===== src/rtl/id_stage_if.sv =====
// id_stage_if: fetch-side handshake, flush, and the decoded bundle handed to execute.
//   slave  : decode-stage view (takes in_valid/inst/pc/flush/out_ready, drives the rest)
//   master : environment view (fetch + execute), directions mirrored
interface id_stage_if #(
  parameter int DATA_W = 32,
  parameter int PC_W   = 32
);
  logic              in_valid, in_ready;
  logic [31:0]       inst;
  logic [PC_W-1:0]   pc;
  logic              flush;
  logic              out_valid, out_ready;
  logic [3:0]        alu_ctr;
  logic              reg_wrt, mem_read, mem_wrt, mem_reg, alu_src;
  logic              branch, branch_ne, jump, link;
  logic [4:0]        rs, rt, dst;
  logic [DATA_W-1:0] imm_ext;
  logic [PC_W-1:0]   br_target, j_target, pc_plus4;
  logic              illegal;

  modport slave (
    input  in_valid, inst, pc, flush, out_ready,
    output in_ready, out_valid, alu_ctr, reg_wrt, mem_read, mem_wrt, mem_reg,
           alu_src, branch, branch_ne, jump, link, rs, rt, dst, imm_ext,
           br_target, j_target, pc_plus4, illegal
  );

  modport master (
    output in_valid, inst, pc, flush, out_ready,
    input  in_ready, out_valid, alu_ctr, reg_wrt, mem_read, mem_wrt, mem_reg,
           alu_src, branch, branch_ne, jump, link, rs, rt, dst, imm_ext,
           br_target, j_target, pc_plus4, illegal
  );
endinterface


===== src/rtl/id_stage.sv =====
// id_stage: registered MIPS decode stage with valid/ready flow control, flush,
// illegal-instruction flagging and a one-bubble load-use interlock.
//   clk    : rising-edge clock
//   rst_n  : asynchronous active-low reset
//   bus    : id_stage_if.slave -- in_valid/in_ready/inst/pc from fetch, flush,
//            out_valid/out_ready plus the decoded control/address/target bundle
module id_stage #(
  parameter int DATA_W    = 32,
  parameter int PC_W      = 32,
  parameter int HAZARD_EN = 1
) (
  input  logic       clk,
  input  logic       rst_n,
  id_stage_if.slave  bus
);
  localparam logic [5:0] OP_R    = 6'b000000, OP_J    = 6'b000010, OP_JAL  = 6'b000011,
                         OP_BEQ  = 6'b000100, OP_BNE  = 6'b000101, OP_ADDI = 6'b001000,
                         OP_SLTI = 6'b001010, OP_ANDI = 6'b001100, OP_ORI  = 6'b001101,
                         OP_LUI  = 6'b001111, OP_LW   = 6'b100011, OP_SW   = 6'b101011;
  localparam logic [3:0] ALU_AND = 4'b0000, ALU_OR  = 4'b0001, ALU_ADD = 4'b0010,
                         ALU_SUB = 4'b0110, ALU_SLT = 4'b0111, ALU_LUI = 4'b1001;

  typedef struct packed {
    logic [3:0]        alu_ctr;
    logic              reg_wrt, mem_read, mem_wrt, mem_reg, alu_src;
    logic              branch, branch_ne, jump, link;
    logic [4:0]        rs, rt, dst;
    logic [DATA_W-1:0] imm_ext;
    logic [PC_W-1:0]   br_target, j_target, pc_plus4;
    logic              illegal;
  } dec_t;

  logic [5:0]  w_op, w_funct;
  logic [15:0] w_imm;
  logic [4:0]  w_rs, w_rt, w_rd;
  logic        w_sext, w_zext, w_rd_rs, w_rd_rt;
  logic        w_adv, w_hazard, w_in_ready, w_cap;
  logic        w_unused_ok;
  dec_t        w_dec, r_dec;
  logic        r_vld, r_load_pend;
  logic [4:0]  r_load_rt;

  assign w_op    = bus.inst[31:26];
  assign w_rs    = bus.inst[25:21];
  assign w_rt    = bus.inst[20:16];
  assign w_rd    = bus.inst[15:11];
  assign w_funct = bus.inst[5:0];
  assign w_imm   = bus.inst[15:0];
  assign w_unused_ok = &{1'b0, bus.inst[10:6]};

  always_comb begin
    w_dec   = '0;
    w_sext  = 1'b0;
    w_zext  = 1'b0;
    // rs is read by everything but J/JAL/LUI; rt only by R-type, SW and branches
    w_rd_rs = !(w_op == OP_J || w_op == OP_JAL || w_op == OP_LUI);
    w_rd_rt = (w_op == OP_R || w_op == OP_SW || w_op == OP_BEQ || w_op == OP_BNE);
    w_dec.rs = w_rs;
    w_dec.rt = w_rt;
    case (w_op)
      OP_R: begin
        w_dec.reg_wrt = 1'b1;
        w_dec.dst     = w_rd;
        case (w_funct)
          6'b100000: w_dec.alu_ctr = ALU_ADD;
          6'b100010: w_dec.alu_ctr = ALU_SUB;
          6'b100100: w_dec.alu_ctr = ALU_AND;
          6'b100101: w_dec.alu_ctr = ALU_OR;
          6'b101010: w_dec.alu_ctr = ALU_SLT;
          default:   w_dec.illegal = 1'b1;
        endcase
      end
      OP_LW: begin
        w_dec.alu_ctr = ALU_ADD; w_dec.alu_src = 1'b1; w_dec.mem_read = 1'b1;
        w_dec.mem_reg = 1'b1;    w_dec.reg_wrt = 1'b1; w_dec.dst = w_rt; w_sext = 1'b1;
      end
      OP_SW: begin
        w_dec.alu_ctr = ALU_ADD; w_dec.alu_src = 1'b1; w_dec.mem_wrt = 1'b1; w_sext = 1'b1;
      end
      OP_BEQ, OP_BNE: begin
        w_dec.alu_ctr   = ALU_SUB; w_dec.branch = 1'b1;
        w_dec.branch_ne = (w_op == OP_BNE); w_sext = 1'b1;
      end
      OP_ADDI, OP_SLTI, OP_ANDI, OP_ORI, OP_LUI: begin
        w_dec.alu_src = 1'b1; w_dec.reg_wrt = 1'b1; w_dec.dst = w_rt;
        case (w_op)
          OP_ADDI: begin w_dec.alu_ctr = ALU_ADD; w_sext = 1'b1; end
          OP_SLTI: begin w_dec.alu_ctr = ALU_SLT; w_sext = 1'b1; end
          OP_ANDI: begin w_dec.alu_ctr = ALU_AND; w_zext = 1'b1; end
          OP_ORI:  begin w_dec.alu_ctr = ALU_OR;  w_zext = 1'b1; end
          default: begin w_dec.alu_ctr = ALU_LUI; w_zext = 1'b1; end
        endcase
      end
      OP_J:   w_dec.jump = 1'b1;
      OP_JAL: begin
        w_dec.jump = 1'b1; w_dec.link = 1'b1; w_dec.reg_wrt = 1'b1; w_dec.dst = 5'd31;
      end
      default: w_dec.illegal = 1'b1;
    endcase
    // Illegal instructions travel as a NOP: no side-effecting controls survive
    if (w_dec.illegal) begin
      w_dec.alu_ctr = '0; w_dec.reg_wrt = 1'b0; w_dec.dst = '0;
    end
    if (w_sext)      w_dec.imm_ext = {{(DATA_W-16){w_imm[15]}}, w_imm};
    else if (w_zext) w_dec.imm_ext = {{(DATA_W-16){1'b0}}, w_imm};
    w_dec.pc_plus4  = bus.pc + PC_W'(4);
    w_dec.br_target = w_dec.pc_plus4 + {{(PC_W-18){w_imm[15]}}, w_imm, 2'b00};
    // Mask form keeps this legal down to PC_W == 28 where no upper bits remain
    w_dec.j_target  = (w_dec.pc_plus4 & ~PC_W'(28'hFFF_FFFF)) |
                      PC_W'({bus.inst[25:0], 2'b00});
  end

  assign w_adv    = !r_vld || bus.out_ready;
  assign w_hazard = (HAZARD_EN != 0) && bus.in_valid && r_load_pend && (r_load_rt != 5'd0) &&
                    ((w_rd_rs && w_rs == r_load_rt) || (w_rd_rt && w_rt == r_load_rt));
  assign w_in_ready = w_adv && !w_hazard && !bus.flush;
  assign w_cap      = bus.in_valid && w_in_ready;

  // The hazard cycle falls into the adv-without-capture branch: the bubble it
  // emits also clears load_pend, so the dependent instruction is taken next cycle.
  always_ff @(posedge clk or negedge rst_n) begin
    if (!rst_n) begin
      r_vld       <= 1'b0;
      r_load_pend <= 1'b0;
      r_load_rt   <= '0;
      r_dec       <= '0;
    end else if (bus.flush) begin
      r_vld       <= 1'b0;
      r_load_pend <= 1'b0;
    end else if (w_cap) begin
      r_dec       <= w_dec;
      r_vld       <= 1'b1;
      r_load_pend <= (w_op == OP_LW);
      r_load_rt   <= w_rt;
    end else if (w_adv) begin
      r_vld       <= 1'b0;
      r_load_pend <= 1'b0;
    end
  end

  assign bus.in_ready  = w_in_ready;
  assign bus.out_valid = r_vld;
  assign bus.alu_ctr   = r_dec.alu_ctr;
  assign bus.reg_wrt   = r_dec.reg_wrt;
  assign bus.mem_read  = r_dec.mem_read;
  assign bus.mem_wrt   = r_dec.mem_wrt;
  assign bus.mem_reg   = r_dec.mem_reg;
  assign bus.alu_src   = r_dec.alu_src;
  assign bus.branch    = r_dec.branch;
  assign bus.branch_ne = r_dec.branch_ne;
  assign bus.jump      = r_dec.jump;
  assign bus.link      = r_dec.link;
  assign bus.rs        = r_dec.rs;
  assign bus.rt        = r_dec.rt;
  assign bus.dst       = r_dec.dst;
  assign bus.imm_ext   = r_dec.imm_ext;
  assign bus.br_target = r_dec.br_target;
  assign bus.j_target  = r_dec.j_target;
  assign bus.pc_plus4  = r_dec.pc_plus4;
  assign bus.illegal   = r_dec.illegal;
endmodule


===== src/flat_wrapper.sv =====
// flat-port wrapper written by rule: the top's interface ports become plain ports
module id_stage_flat 
#(
  parameter int DATA_W    = 32,
  parameter int PC_W      = 32,
  parameter int HAZARD_EN = 1
)
  (clk, rst_n, bus_in_valid, bus_inst, bus_pc, bus_flush, bus_out_ready, bus_in_ready, bus_out_valid, bus_alu_ctr, bus_reg_wrt, bus_mem_read, bus_mem_wrt, bus_mem_reg, bus_alu_src, bus_branch, bus_branch_ne, bus_jump, bus_link, bus_rs, bus_rt, bus_dst, bus_imm_ext, bus_br_target, bus_j_target, bus_pc_plus4, bus_illegal);
  id_stage_if #(.DATA_W(DATA_W), .PC_W(PC_W)) bus_i ();
  input  logic clk;
  input  logic rst_n;
  input wire logic [$bits(bus_i.in_valid)-1:0] bus_in_valid;
  input wire logic [$bits(bus_i.inst)-1:0] bus_inst;
  input wire logic [$bits(bus_i.pc)-1:0] bus_pc;
  input wire logic [$bits(bus_i.flush)-1:0] bus_flush;
  input wire logic [$bits(bus_i.out_ready)-1:0] bus_out_ready;
  output wire logic [$bits(bus_i.in_ready)-1:0] bus_in_ready;
  output wire logic [$bits(bus_i.out_valid)-1:0] bus_out_valid;
  output wire logic [$bits(bus_i.alu_ctr)-1:0] bus_alu_ctr;
  output wire logic [$bits(bus_i.reg_wrt)-1:0] bus_reg_wrt;
  output wire logic [$bits(bus_i.mem_read)-1:0] bus_mem_read;
  output wire logic [$bits(bus_i.mem_wrt)-1:0] bus_mem_wrt;
  output wire logic [$bits(bus_i.mem_reg)-1:0] bus_mem_reg;
  output wire logic [$bits(bus_i.alu_src)-1:0] bus_alu_src;
  output wire logic [$bits(bus_i.branch)-1:0] bus_branch;
  output wire logic [$bits(bus_i.branch_ne)-1:0] bus_branch_ne;
  output wire logic [$bits(bus_i.jump)-1:0] bus_jump;
  output wire logic [$bits(bus_i.link)-1:0] bus_link;
  output wire logic [$bits(bus_i.rs)-1:0] bus_rs;
  output wire logic [$bits(bus_i.rt)-1:0] bus_rt;
  output wire logic [$bits(bus_i.dst)-1:0] bus_dst;
  output wire logic [$bits(bus_i.imm_ext)-1:0] bus_imm_ext;
  output wire logic [$bits(bus_i.br_target)-1:0] bus_br_target;
  output wire logic [$bits(bus_i.j_target)-1:0] bus_j_target;
  output wire logic [$bits(bus_i.pc_plus4)-1:0] bus_pc_plus4;
  output wire logic [$bits(bus_i.illegal)-1:0] bus_illegal;
  assign bus_i.in_valid = bus_in_valid;
  assign bus_i.inst = bus_inst;
  assign bus_i.pc = bus_pc;
  assign bus_i.flush = bus_flush;
  assign bus_i.out_ready = bus_out_ready;
  assign bus_in_ready = bus_i.in_ready;
  assign bus_out_valid = bus_i.out_valid;
  assign bus_alu_ctr = bus_i.alu_ctr;
  assign bus_reg_wrt = bus_i.reg_wrt;
  assign bus_mem_read = bus_i.mem_read;
  assign bus_mem_wrt = bus_i.mem_wrt;
  assign bus_mem_reg = bus_i.mem_reg;
  assign bus_alu_src = bus_i.alu_src;
  assign bus_branch = bus_i.branch;
  assign bus_branch_ne = bus_i.branch_ne;
  assign bus_jump = bus_i.jump;
  assign bus_link = bus_i.link;
  assign bus_rs = bus_i.rs;
  assign bus_rt = bus_i.rt;
  assign bus_dst = bus_i.dst;
  assign bus_imm_ext = bus_i.imm_ext;
  assign bus_br_target = bus_i.br_target;
  assign bus_j_target = bus_i.j_target;
  assign bus_pc_plus4 = bus_i.pc_plus4;
  assign bus_illegal = bus_i.illegal;
  id_stage #(.DATA_W(DATA_W), .PC_W(PC_W), .HAZARD_EN(HAZARD_EN)) u_core (.clk(clk), .rst_n(rst_n), .bus(bus_i));
endmodule

===== config.mk =====
export PLATFORM = asap7
export DESIGN_NAME = id_stage_flat
export DESIGN_NICKNAME = d
export VERILOG_FILES = /design/src/rtl/id_stage_if.sv /design/src/rtl/id_stage.sv /design/src/flat_wrapper.sv
export SDC_FILE = /design/constraint.sdc
export NUM_CORES = 1
export LEC_CHECK = 0
export ABC_AREA = 1
export BUFFER_PORTS_ARGS = -buffer_cell BUFx2_ASAP7_75t_R
export CAP_MARGIN = 10
export CORE_MARGIN = 1.5
export CORE_UTILIZATION = 57
export CORNER = TC
export CTS_CLUSTER_SIZE = 28
export DETAILED_ROUTE_END_ITERATION = 10
export GPL_TIMING_DRIVEN = 0
export PLACE_DENSITY_LB_ADDON = 0.08
export SYNTH_ARGS = -nofsm -noshare
export SYNTH_HDL_FRONTEND = slang
export SYNTH_SLANG_ARGS = --single-unit

===== constraint.sdc =====
# times in ps, capacitances in fF
create_clock -name clk -period 450 [get_ports clk]
set_input_delay 67.5 -clock clk [delete_from_list [all_inputs] [get_ports clk]]
set_output_delay 67.5 -clock clk [all_outputs]
set_load 2 [all_outputs]

==> summary.txt, run 1 <==
Top-area cell type share of the netlist area - 31.7%
Syn Std Cell Area - 149 µm²
Synth-to-Final Area Change - 21.1%
Detailed placer's ending HPWL - 3190 µm
RD Place Congestion - 0.579
Worst path required time - 383 ps
Max_cap viols - 0
CTS tree - built
Slew @ Worst Pin - 97.9 ps
Fmax - 2280 MHz
Initial core utilization - 58.1%
Min-delay src - bus_flush
Flops & latches, synth - 125
N_diodes - 0
First-pass GRT wire length - 5840 µm
CP Launch Point - u_core.bus.j_target[22]$_DFFE_PN0P_
PD cells - 6130 nW/µm²
Row count - 59
Worst Setup Start Kind - register
Routed length on M2 - 1300 µm
Skew-Pair Late Insertion Delay - 86 ps
CTS Buf Count - 17
Hold Crit Depth - 3
Min cycle time layout - 439 ps
Routed Wire Length - 3870 µm
Wirelength per Cell - 2.20 µm
Synth area leader - DFFASRHQNx1
Worst hold slack - 7.27 ps
Cells on worst reg2reg path - 11
Largest net degree at the start of global routing - 54
Post-DRT Antenna Nets - 0
H-tree depth - 4
DR iter-0 viols - 262
Synth area leaders - DFFASRHQNx1 32%, NOR2x1 8.8%, INVx1 7.7%, AO21x1 6.4%, NAND2x1 6.2%
M4 WL - 360 µm
IO Pins - 228
GRT Total Usage - 12.6%
Final period utilization - 97.5%
Setup violators final - 0
Relative slew slack - 69.4%
Clock-pin slew on the worst setup and hold paths - 17 ps
Clock sink count - 125
Crit. End Element - output port
Lkg Pwr - 0.127 µW
DIE AREA - 368 µm²
FFs w/ async S/R, synth - 100%
Vias - 11800
FF-to-FF Start - u_core.bus.j_target[22]$_DFFE_PN0P_
Post-Syn Instances - 1257
Commonest cells in the netlist - 262 x INVx1, 151 x NOR2x1, 125 x DFFASRHQNx1, 110 x AO21x1, 105 x NAND2x1
VDD IR max - 3510 µV
Count leader, synth - INVx1
Crit path max fanout - 9
Wire length on M3 - 2030 µm
Place WS - -69.6 ps
Final hold vios - 0
Primary FF master, synth - DFFASRHQNx1
Total power - 1110 µW
Arr. time, crit path - 371 ps
Fraction of layout cells with a size suffix above 1 - 31.4%
Maximum clock insertion buffer count - 2
Unrepaired setup endpoints after global routing - false
Netlist cell types - 44
Clock Skews - 6.06 ps
Vias in the first global route - 11000
Worst Hold Class - in2reg
DIE WIDTH - 19.2 µm
Syn_area_per_cell - 0.119 µm²
Nets - 1697
Core area - 257 µm²
CTS root buffer - BUFx4
YS warnings - 1
Number of remaining DRC errors - 0
GR Overflow Total - 0
Filler Cell Count - 1550
Setup CP Type - reg2out
DR vias/cell - 6.73
Vert. Die Dim - 19.2 µm
Status - completed
First-pass DRT Iterations - 4
Fin. max-slew vios - 0
Register area share after synthesis - 31.7%
I/O Buffers - 218
Final worst slack - 11.0 ps
## final timing paths
kind	end	slack, ps
worst min register to register	u_core.bus.branch$_DFFE_PN0P_	56
min in group asynchronous	u_core.bus.out_valid$_DFFE_PN0P_	8
max in group asynchronous	u_core.bus.pc_plus4[23]$_DFFE_PN0P_	334
worst min-delay path	u_core.r_load_pend$_DFFE_PN0P_	7
worst max register to register	u_core.bus.br_target[27]$_DFFE_PN0P_	14
worst max-delay path	bus_in_ready	11
## area by class of cell
type / instances / area, µm² / share of cell area, %
plain buffers: 72 / 5.53 / 3.06
clock buffers: 19 / 3.65 / 2.02
well taps: 118 / 3.44 / 1.90
repair buffers: 228 / 17.5 / 9.67
tie cells: 127 / 5.55 / 3.07
inverters: 272 / 12.1 / 6.71
multi-input cells: 784 / 84.1 / 46.5
clock inverters: 13 / 1.55 / 0.855
flip-flops and latches: 125 / 47.4 / 26.2
## routing by layer
layer,vias up,part of all wire [%],GRT usage [%]
M1,4471,-,-
M2,6424,33,26.3
M3,780,52,28.0
M4,160,9.3,2.50
M5,2,4.8,3.93
M6,0,0.077,0
M7,-,0,0
## worst max-delay path: stages (launching register included)
cell         delay, ps
DFFASRHQNx1         68
BUFx3               26
XNOR2x2             35
OR3x1               33
NOR3x1              17
NOR2x1              12
OA21x2              42
BUFx6f              28
BUFx2               22
## per-stage QoR
stage                     area [µm²]  instances  utilization [%]  setup TNS, ps
after detailed placement         175       1720             68.1          -1331
after global placement           174       1718             67.7          -1192
after CTS                        181       1759             70.3              0
final                            181       1758             70.3              0
after global routing             181       1758             70.3              0
after floorplan                  155       1382                -              0
## logic make-up after synthesis
kind of cell | synth area share (%)
AO/OA/AOI/OAI | 21.1
XOR/XNOR | 6.92
adder cells (fa/ha/maj) | 0.488
buffers and inverters | 11.9
flip-flops | 31.7
other | 0.0586
AND/OR/NAND/NOR | 27.9
## cell usage in the layout (no fill, tap or decap), drive strengths merged, types with 2 or more instances in the layout
cell type,n
AND2,39
AND3,39
AND4,3
AND5,2
AO21,113
AO22,9
AO221,6
AO32,2
AOI21,65
AOI211,2
BUF,319
DFFASRHQN,125
INV,284
MAJ,4
NAND2,120
NAND3,25
NOR2,161
NOR3,15
OA21,37
OAI21,62
OR3,9
OR5,2
TIEHI,125
TIELO,2
XNOR2,17
XOR2,47
## registers in the layout, summed over array words and instances (netlist names), 4 cells and up
register	cells
u_core.bus.pc_plus4	31
u_core.bus.rt	4
u_core.bus.imm_ext	17
u_core.bus.dst	5
u_core.bus.alu_ctr	4
u_core.bus.br_target	30
u_core.bus.rs	4
u_core.bus.j_target	19
## report_power, final
part	switching [µW]	leakage (µW)	internal [µW]	total, µW
Clock	165	0.00707	184	349
Combinational	248	0.0995	184	432
Sequential	17.0	0.0205	310	327
## timing repair
| item | in CTS | in global routing |
|---|---|---|
| hold buffers | 1 | 0 |
| endpoints found under the hold margin | 26 | 0 |
| cloned | 0 | 0 |
| endpoints found under the setup margin | 16 | 2 |
| gates resized for setup | 4 | 0 |
| setup buffers | 7 | 0 |
(Power assumes the default switching activity.)
==> run 2, diff against run 1 <==
CTS_BUF_LIST = BUFx16f_ASAP7_75t_R   (was default)
==> run 2 against run 1 <==
Against the previous run: combinational power hardly changed; sequential share of layout area shrank 0.25 points; clock-buffer cell count is 2 lower; via count decreased by 0.28%; clock power rose by 32%; power up 10%; routed wire length down 0.26%; register-to-register slack worse by 2 ps; die area did not move; sequential power about the same; critical endpoint unchanged; largest power group is now the clock network.
==> summary.txt, run 2 (synthesis gave the netlist of run 1 again) <==
Status - completed
CTS root buffer - BUFx16f
Core area - 257 µm² (unchanged)
Unrepaired setup endpoints after global routing - false
Final hold vios - 0 (unchanged)
Min cycle time layout - 442 ps (+2.63 ps)
Detailed placer's ending HPWL - 3190 µm (unchanged)
Comb pwr share - 35.4% (-3.6 points)
Skew-Pair Late Insertion Delay - 62 ps (-24 ps)
Leading cell types in the layout, fill and taps excluded - 283 x BUFx2, 262 x INVx1, 151 x NOR2x1
Crit path max fanout - 10 (+1)
Worst Setup Start Kind - register
Commonest non-fill, non-tap cell in the layout - BUFx2
RD Place Congestion - 0.579 (unchanged)
Number of remaining DRC errors - 0 (unchanged)
Area of the multi-input gates - 84.1 µm² (unchanged)
PD cells - 6670 nW/µm² (+9.0%)
Vias in the first global route - 10900 (-0.28%)
Fmax - 2260 MHz (-0.60%)
IO Pins - 228 (unchanged)
Fraction of layout cells with a size suffix above 1 - 31.3% (-0.14 points)
Clock sink count - 125 (unchanged)
GR Overflow Total - 0 (unchanged)
Lkg Pwr - 0.130 µW (+2.5%)
Switch Pwr - 448 µW (+4.2%)
DR vias/cell - 6.72 (-0.17%)
Worst Hold Class - in2async
Final period utilization - 98.1% (+0.58 points)
Max_cap viols - 0 (unchanged)
GRT Total Usage - 12.5% (-0.032 points)
CTS Buf Count - 17 (unchanged)
Sw Share - 36.8% (-2.0 points)
Clock Skews - 7.07 ps (+1.01 ps)
Routed Wire Length - 3860 µm (-0.26%)
Nets - 1695 (-0.12%)
Post-DRT Antenna Nets - 0 (unchanged)
Dpl cells - 1720 (unchanged)
First-pass DRT Iterations - 4 (unchanged)
VDD IR max - 4830 µV (+38%)
Maximum clock insertion buffer count - 2 (unchanged)
Routed length on M2 - 1290 µm (-0.77%)
CTS tree - built
Vias - 11800 (-0.28%)
Fin util - 71.0% (+0.67 points)
Synth-to-Final Area Change - 22.3%
Slew @ Worst Pin - 97.3 ps (-0.635 ps)
Wirelength per Cell - 2.20 µm (-0.14%)
Vert. Die Dim - 19.2 µm (unchanged)
Initial core utilization - 58.1% (unchanged)
Arr. time, crit path - 374 ps (+3 ps)
Worst R2R End - u_core.bus.br_target[27]$_DFFE_PN0P_
N_diodes - 0 (unchanged)
FF-to-FF Start - u_core.bus.rt[2]$_DFFE_PN0P_
First-pass GRT wire length - 5820 µm (-0.24%)
Cells on worst reg2reg path - 11 (unchanged)
Clock-pin slew on the worst setup and hold paths - 13 ps (-4 ps)
Row count - 59 (unchanged)
DR iter-0 viols - 216 (-18%)
Filler Cell Count - 1527 (-1.5%)
I/O Buffers - 218 (unchanged)
Setup violators final - 0 (unchanged)
Wire length on M3 - 2030 µm (unchanged)
H-tree depth - 4 (unchanged)
Relative slew slack - 69.6% (+0.20 points)
Register area - 47.4 µm² (unchanged)
Crit. End Element - output port
Clock share of power - 37.7% (+6.2 points)
R2r setup slk - 12 ps (-2 ps)
Sequential power share - 26.9% (-2.6 points)
Fin. max-slew vios - 0 (unchanged)
Largest net degree at the start of global routing - 54 (unchanged)
Max FFs per register - 31 (unchanged)
Post-route insts no fill - 1756 (-0.11%)
Setup CP Type - reg2out
Worst path required time - 383 ps (about the same)
DIE WIDTH - 19.2 µm (unchanged)
DIE AREA - 368 µm² (unchanged)
M4 WL - 368 µm (+2.2%)
Internal - 770 µW (+14%)
## run 2: changes by cell type in the layout (fill, tap and decap cells not counted), sizes merged
| cell | before | now |
|---|---|---|
| INV | 284 | 286 |
| BUF | 319 | 315 |
## run 2: cell type report
cell class | instances | share of cell area [%]
tie | 127 | 3.04
tap | 118 | 1.88
timing repair buffer | 225 | 9.44
multi-input combinational | 784 | 46.1
clock buffer | 17 | 2.99
clock inverter | 15 | 0.902
inverter | 272 | 6.65
sequential | 125 | 26.0
buffer | 73 | 3.05
## run 2: worst max-delay path by stage
stage / depth (start not counted) / slack, ps / start / to
floorplan: 16 / 30 / bus_pc[22] / u_core.bus.br_target[31]$_DFFE_PN0P_
global placement: 13 / -69 / bus_inst[28] / u_core.bus.branch_ne$_DFFE_PN0P_
detailed placement: 13 / -70 / bus_inst[28] / u_core.bus.branch_ne$_DFFE_PN0P_
finish: 8 / 8 / u_core.bus.rt[2]$_DFFE_PN0P_ / bus_in_ready
CTS: 8 / 2 / u_core.bus.rt[2]$_DFFE_PN0P_ / bus_in_ready
global route: 8 / 2 / u_core.bus.rt[2]$_DFFE_PN0P_ / bus_in_ready
## run 2: repair_timing
action / CTS / global route
setup buffers: 5 / 0
hold buffers: 0 / 0
cloned: 0 / 0
gates resized for setup: 2 / 2
setup endpoints to repair: 16 / 5
## run 2: metrics by stage
stage          power [µW]  worst slack, ps  setup TNS, ps  hold slack (ps)  cell area [µm²]
4_1_cts              1220             2.08              0             20.0              183
3_3_place_gp          755            -68.9          -1192             56.8              174
2_1_floorplan         636             29.7              0             46.3              155
5_1_grt              1250             1.65              0             18.4              183
6_report             1220             8.41              0             20.0              183
3_5_place_dp          761            -69.6          -1331             57.0              175
## run 2: power by group through the flow
stage	combinational (µW)	clock (µW)	sequential (µW)
2_1_floorplan	305	0	331
3_3_place_gp	422	0	333
3_5_place_dp	427	0	333
4_1_cts	433	461	328
5_1_grt	452	473	330
6_report	431	459	328
## run 2: routing by layer
metal	share of wire (%)	vias up	global-route usage (%)
M2	33	6431	26.3
M6	0	0	0
M5	4.7	2	3.86
M1	-	4467	-
M7	0	-	0
M3	52	765	27.9
M4	9.5	139	2.55
## run 2: worst max-delay path, stage by stage, from the launching register on
cell and delay (ps):
DFFASRHQNx1 72, XNOR2x2 42, OR5x1 48, NOR2x1 15, NOR2x1 15, OA21x2 25, BUFx3 27, BUFx3 33
BUFx2 29
==> run 3, diff against run 2 <==
--- a/config.mk
+++ b/config.mk
@@ -18,2 +18,3 @@
 export PLACE_DENSITY_LB_ADDON = 0.08
+export RECOVER_POWER = 25
 export SYNTH_ARGS = -nofsm -noshare
==> constraint.sdc (replaced) <==
# times in ps, capacitances in fF
create_clock -name clk -period 450 [get_ports clk]
set_input_delay 45 -clock clk [delete_from_list [all_inputs] [get_ports clk]]
set_output_delay 45 -clock clk [all_outputs]
set_load 2 [all_outputs]
==> run 3 against run 2 <==
Against the previous run: global-route usage hardly changed; power fell by 0.43%; clock skew barely moved; hold slack got worse by 9.7 ps; die area stayed put; cell count decreased by 0.23%; setup slack better by 2.0 ps; cell area is 0.62% lower; critical endpoint is now u_core.bus.br_target[27]$_DFFE_PN0P_; largest cell class unchanged; largest power group unchanged.
==> summary.txt, run 3 (synthesis gave the netlist of run 1 again) <==
Status - completed
Sw Share - 36.9% (+0.085 points)
RD Place Congestion - 0.579 (unchanged)
Max_cap viols - 0 (unchanged)
Commonest non-fill, non-tap cell in the layout - BUFx2
Post-DRT Antenna Nets - 0 (unchanged)
Fraction of layout cells with a size suffix above 1 - 31.1% (-0.17 points)
Vias in the first global route - 10900 (-0.15%)
Final period utilization - 97.7% (-0.44 points)
Lkg Pwr - 0.128 µW (-1.4%)
GR Overflow Total - 0 (unchanged)
DIE WIDTH - 19.2 µm (unchanged)
Skew-Pair Late Insertion Delay - 62 ps (about the same)
Switch Pwr - 447 µW (-0.20%)
H-tree depth - 4 (unchanged)
Nets - 1691 (-0.24%)
Crit. End Element - register
First-pass GRT wire length - 5810 µm (-0.22%)
M4 WL - 362 µm (-1.6%)
VDD IR max - 4850 µV (+0.34%)
Clock-pin slew on the worst setup and hold paths - 13 ps (about the same)
Routed Wire Length - 3850 µm (-0.44%)
Worst Setup Start Kind - register
GRT Total Usage - 12.5% (-0.030 points)
Leading cell types in the layout, fill and taps excluded - 288 x BUFx2, 262 x INVx1, 151 x NOR2x1
Final worst slack - 10.4 ps (+2.00 ps)
Internal - 766 µW (-0.56%)
Number of remaining DRC errors - 0 (unchanged)
Synth-to-Final Area Change - 21.5%
Setup violators final - 0 (unchanged)
Fmax - 2270 MHz (+0.45%)
Detailed placer's ending HPWL - 3190 µm (unchanged)
Wirelength per Cell - 2.19 µm (-0.21%)
DR vias/cell - 6.70 (-0.32%)
Slew @ Worst Pin - 250 ps (+153 ps)
Worst path required time - 486 ps (+103 ps)
CTS Buf Count - 17 (unchanged)
CTS root buffer - BUFx16f
CTS tree - built
Core area - 257 µm² (unchanged)
Fin. max-slew vios - 0 (unchanged)
Min cycle time layout - 440 ps (-2.00 ps)
Sequential power share - 27.1% (+0.2 points)
Worst hold slack - 10.3 ps (-9.71 ps)
Final hold vios - 0 (unchanged)
Comb pwr share - 35.0% (-0.4 points)
Vias - 11700 (-0.55%)
Setup CP Type - reg2reg
Post-route insts no fill - 1752 (-0.23%)
Wire length on M3 - 2010 µm (-0.64%)
Arr. time, crit path - 475 ps (+101 ps)
Initial core utilization - 58.1% (unchanged)
Largest net degree at the start of global routing - 54 (unchanged)
Clock share of power - 37.9% (+0.2 points)
Worst Hold Class - in2reg
Max FFs per register - 31 (unchanged)
Place WS - -47.1 ps (+22.5 ps)
Row count - 59 (unchanged)
I/O Buffers - 218 (unchanged)
Dpl cells - 1720 (unchanged)
Unrepaired setup endpoints after global routing - false
Relative slew slack - 21.9% (-48 points)
Maximum clock insertion buffer count - 2 (unchanged)
Clock sink count - 125 (unchanged)
DIE AREA - 368 µm² (unchanged)
Fin util - 70.5% (-0.44 points)
Postcts setup bufs - 0 (-5)
Crit path max fanout - 10 (unchanged)
First-pass DRT Iterations - 4 (unchanged)
Clock Skews - 7.05 ps (-0.0219 ps)
PD cells - 6690 nW/µm² (+0.20%)
Vert. Die Dim - 19.2 µm (unchanged)
DR iter-0 viols - 211 (-2.3%)
Total power - 1210 µW (-0.43%)
Filler Cell Count - 1532 (+0.33%)
Routed length on M2 - 1290 µm (unchanged)
IO Pins - 228 (unchanged)
N_diodes - 0 (unchanged)
-- run 3: cell count changes in the layout (fill, tap and decap cells not counted), sizes merged --
cell  before  now
BUF      315  311
-- run 3: power groups by stage --
stage	sequential (µW)	clock [µW]	combinational, µW
2_1_floorplan	331	0	305
3_3_place_gp	333	0	422
3_5_place_dp	333	0	427
4_1_cts	329	461	429
5_1_grt	331	473	446
6_report	329	460	425
-- run 3: final cells by class --
type                       instances  area [µm²]  share of cell area (%)
multi-input combinational        784        84.1                    46.4
inverter                         272        12.1                    6.69
tie                              127        5.55                    3.06
timing repair buffer             221        16.1                    8.88
sequential                       125        47.4                    26.1
buffer                            73        5.55                    3.06
clock buffer                      17        5.45                    3.01
clock inverter                    15        1.65                   0.908
tap                              118        3.44                    1.90
-- run 3: routing by layer --
| metal | vias to the layer above | track usage, % | part of all wire [%] |
|---|---|---|---|
| M1 | 4459 | - | - |
| M2 | 6388 | 26.2 | 33 |
| M3 | 746 | 27.9 | 52 |
| M4 | 144 | 2.55 | 9.4 |
| M5 | 2 | 3.86 | 4.8 |
| M6 | 0 | 0 | 0 |
| M7 | - | 0 | 0 |
-- run 3: what timing repair did --
action                     4_1_cts  5_1_grt
pin swaps                        0        0
gates resized for setup          2        1
hold endpoints to repair         4        0
setup endpoints to repair       15        6
cloned                           0        0
hold buffers                     1        0
-- run 3: path summary, 6_finish.rpt --
kind,depth (start not counted),end,slack [ps],startpoint
worst max register to register,11,u_core.bus.br_target[27]$_DFFE_PN0P_,10,u_core.bus.rt[3]$_DFFE_PN0P_
max in group asynchronous,3,u_core.bus.pc_plus4[27]$_DFFE_PN0P_,244,rst_n
worst min-delay path,3,u_core.r_load_pend$_DFFE_PN0P_,10,bus_flush
worst min register to register,1,u_core.bus.branch$_DFFE_PN0P_,57,u_core.bus.branch$_DFFE_PN0P_
min in group asynchronous,2,u_core.bus.out_valid$_DFFE_PN0P_,21,rst_n
worst max-delay path,11,u_core.bus.br_target[27]$_DFFE_PN0P_,10,u_core.bus.rt[3]$_DFFE_PN0P_
-- run 3: per-stage QoR --
stage	setup TNS [ps]	instance area, µm²
floorplan	0	155
global placement	-516	174
detailed placement	-562	175
CTS	0	182
global route	0	181
finish	0	181
-- run 3: critical path, stage by stage (launching register included) --
cell         delay [ps]
DFFASRHQNx1          72
XNOR2x2              42
OR5x1                50
NOR2x1               15
NOR2x1               15
OA21x2               25
BUFx3                27
NAND2x2              34
BUFx2                48
BUFx3                40
NAND2x1              19
OAI21x1              12
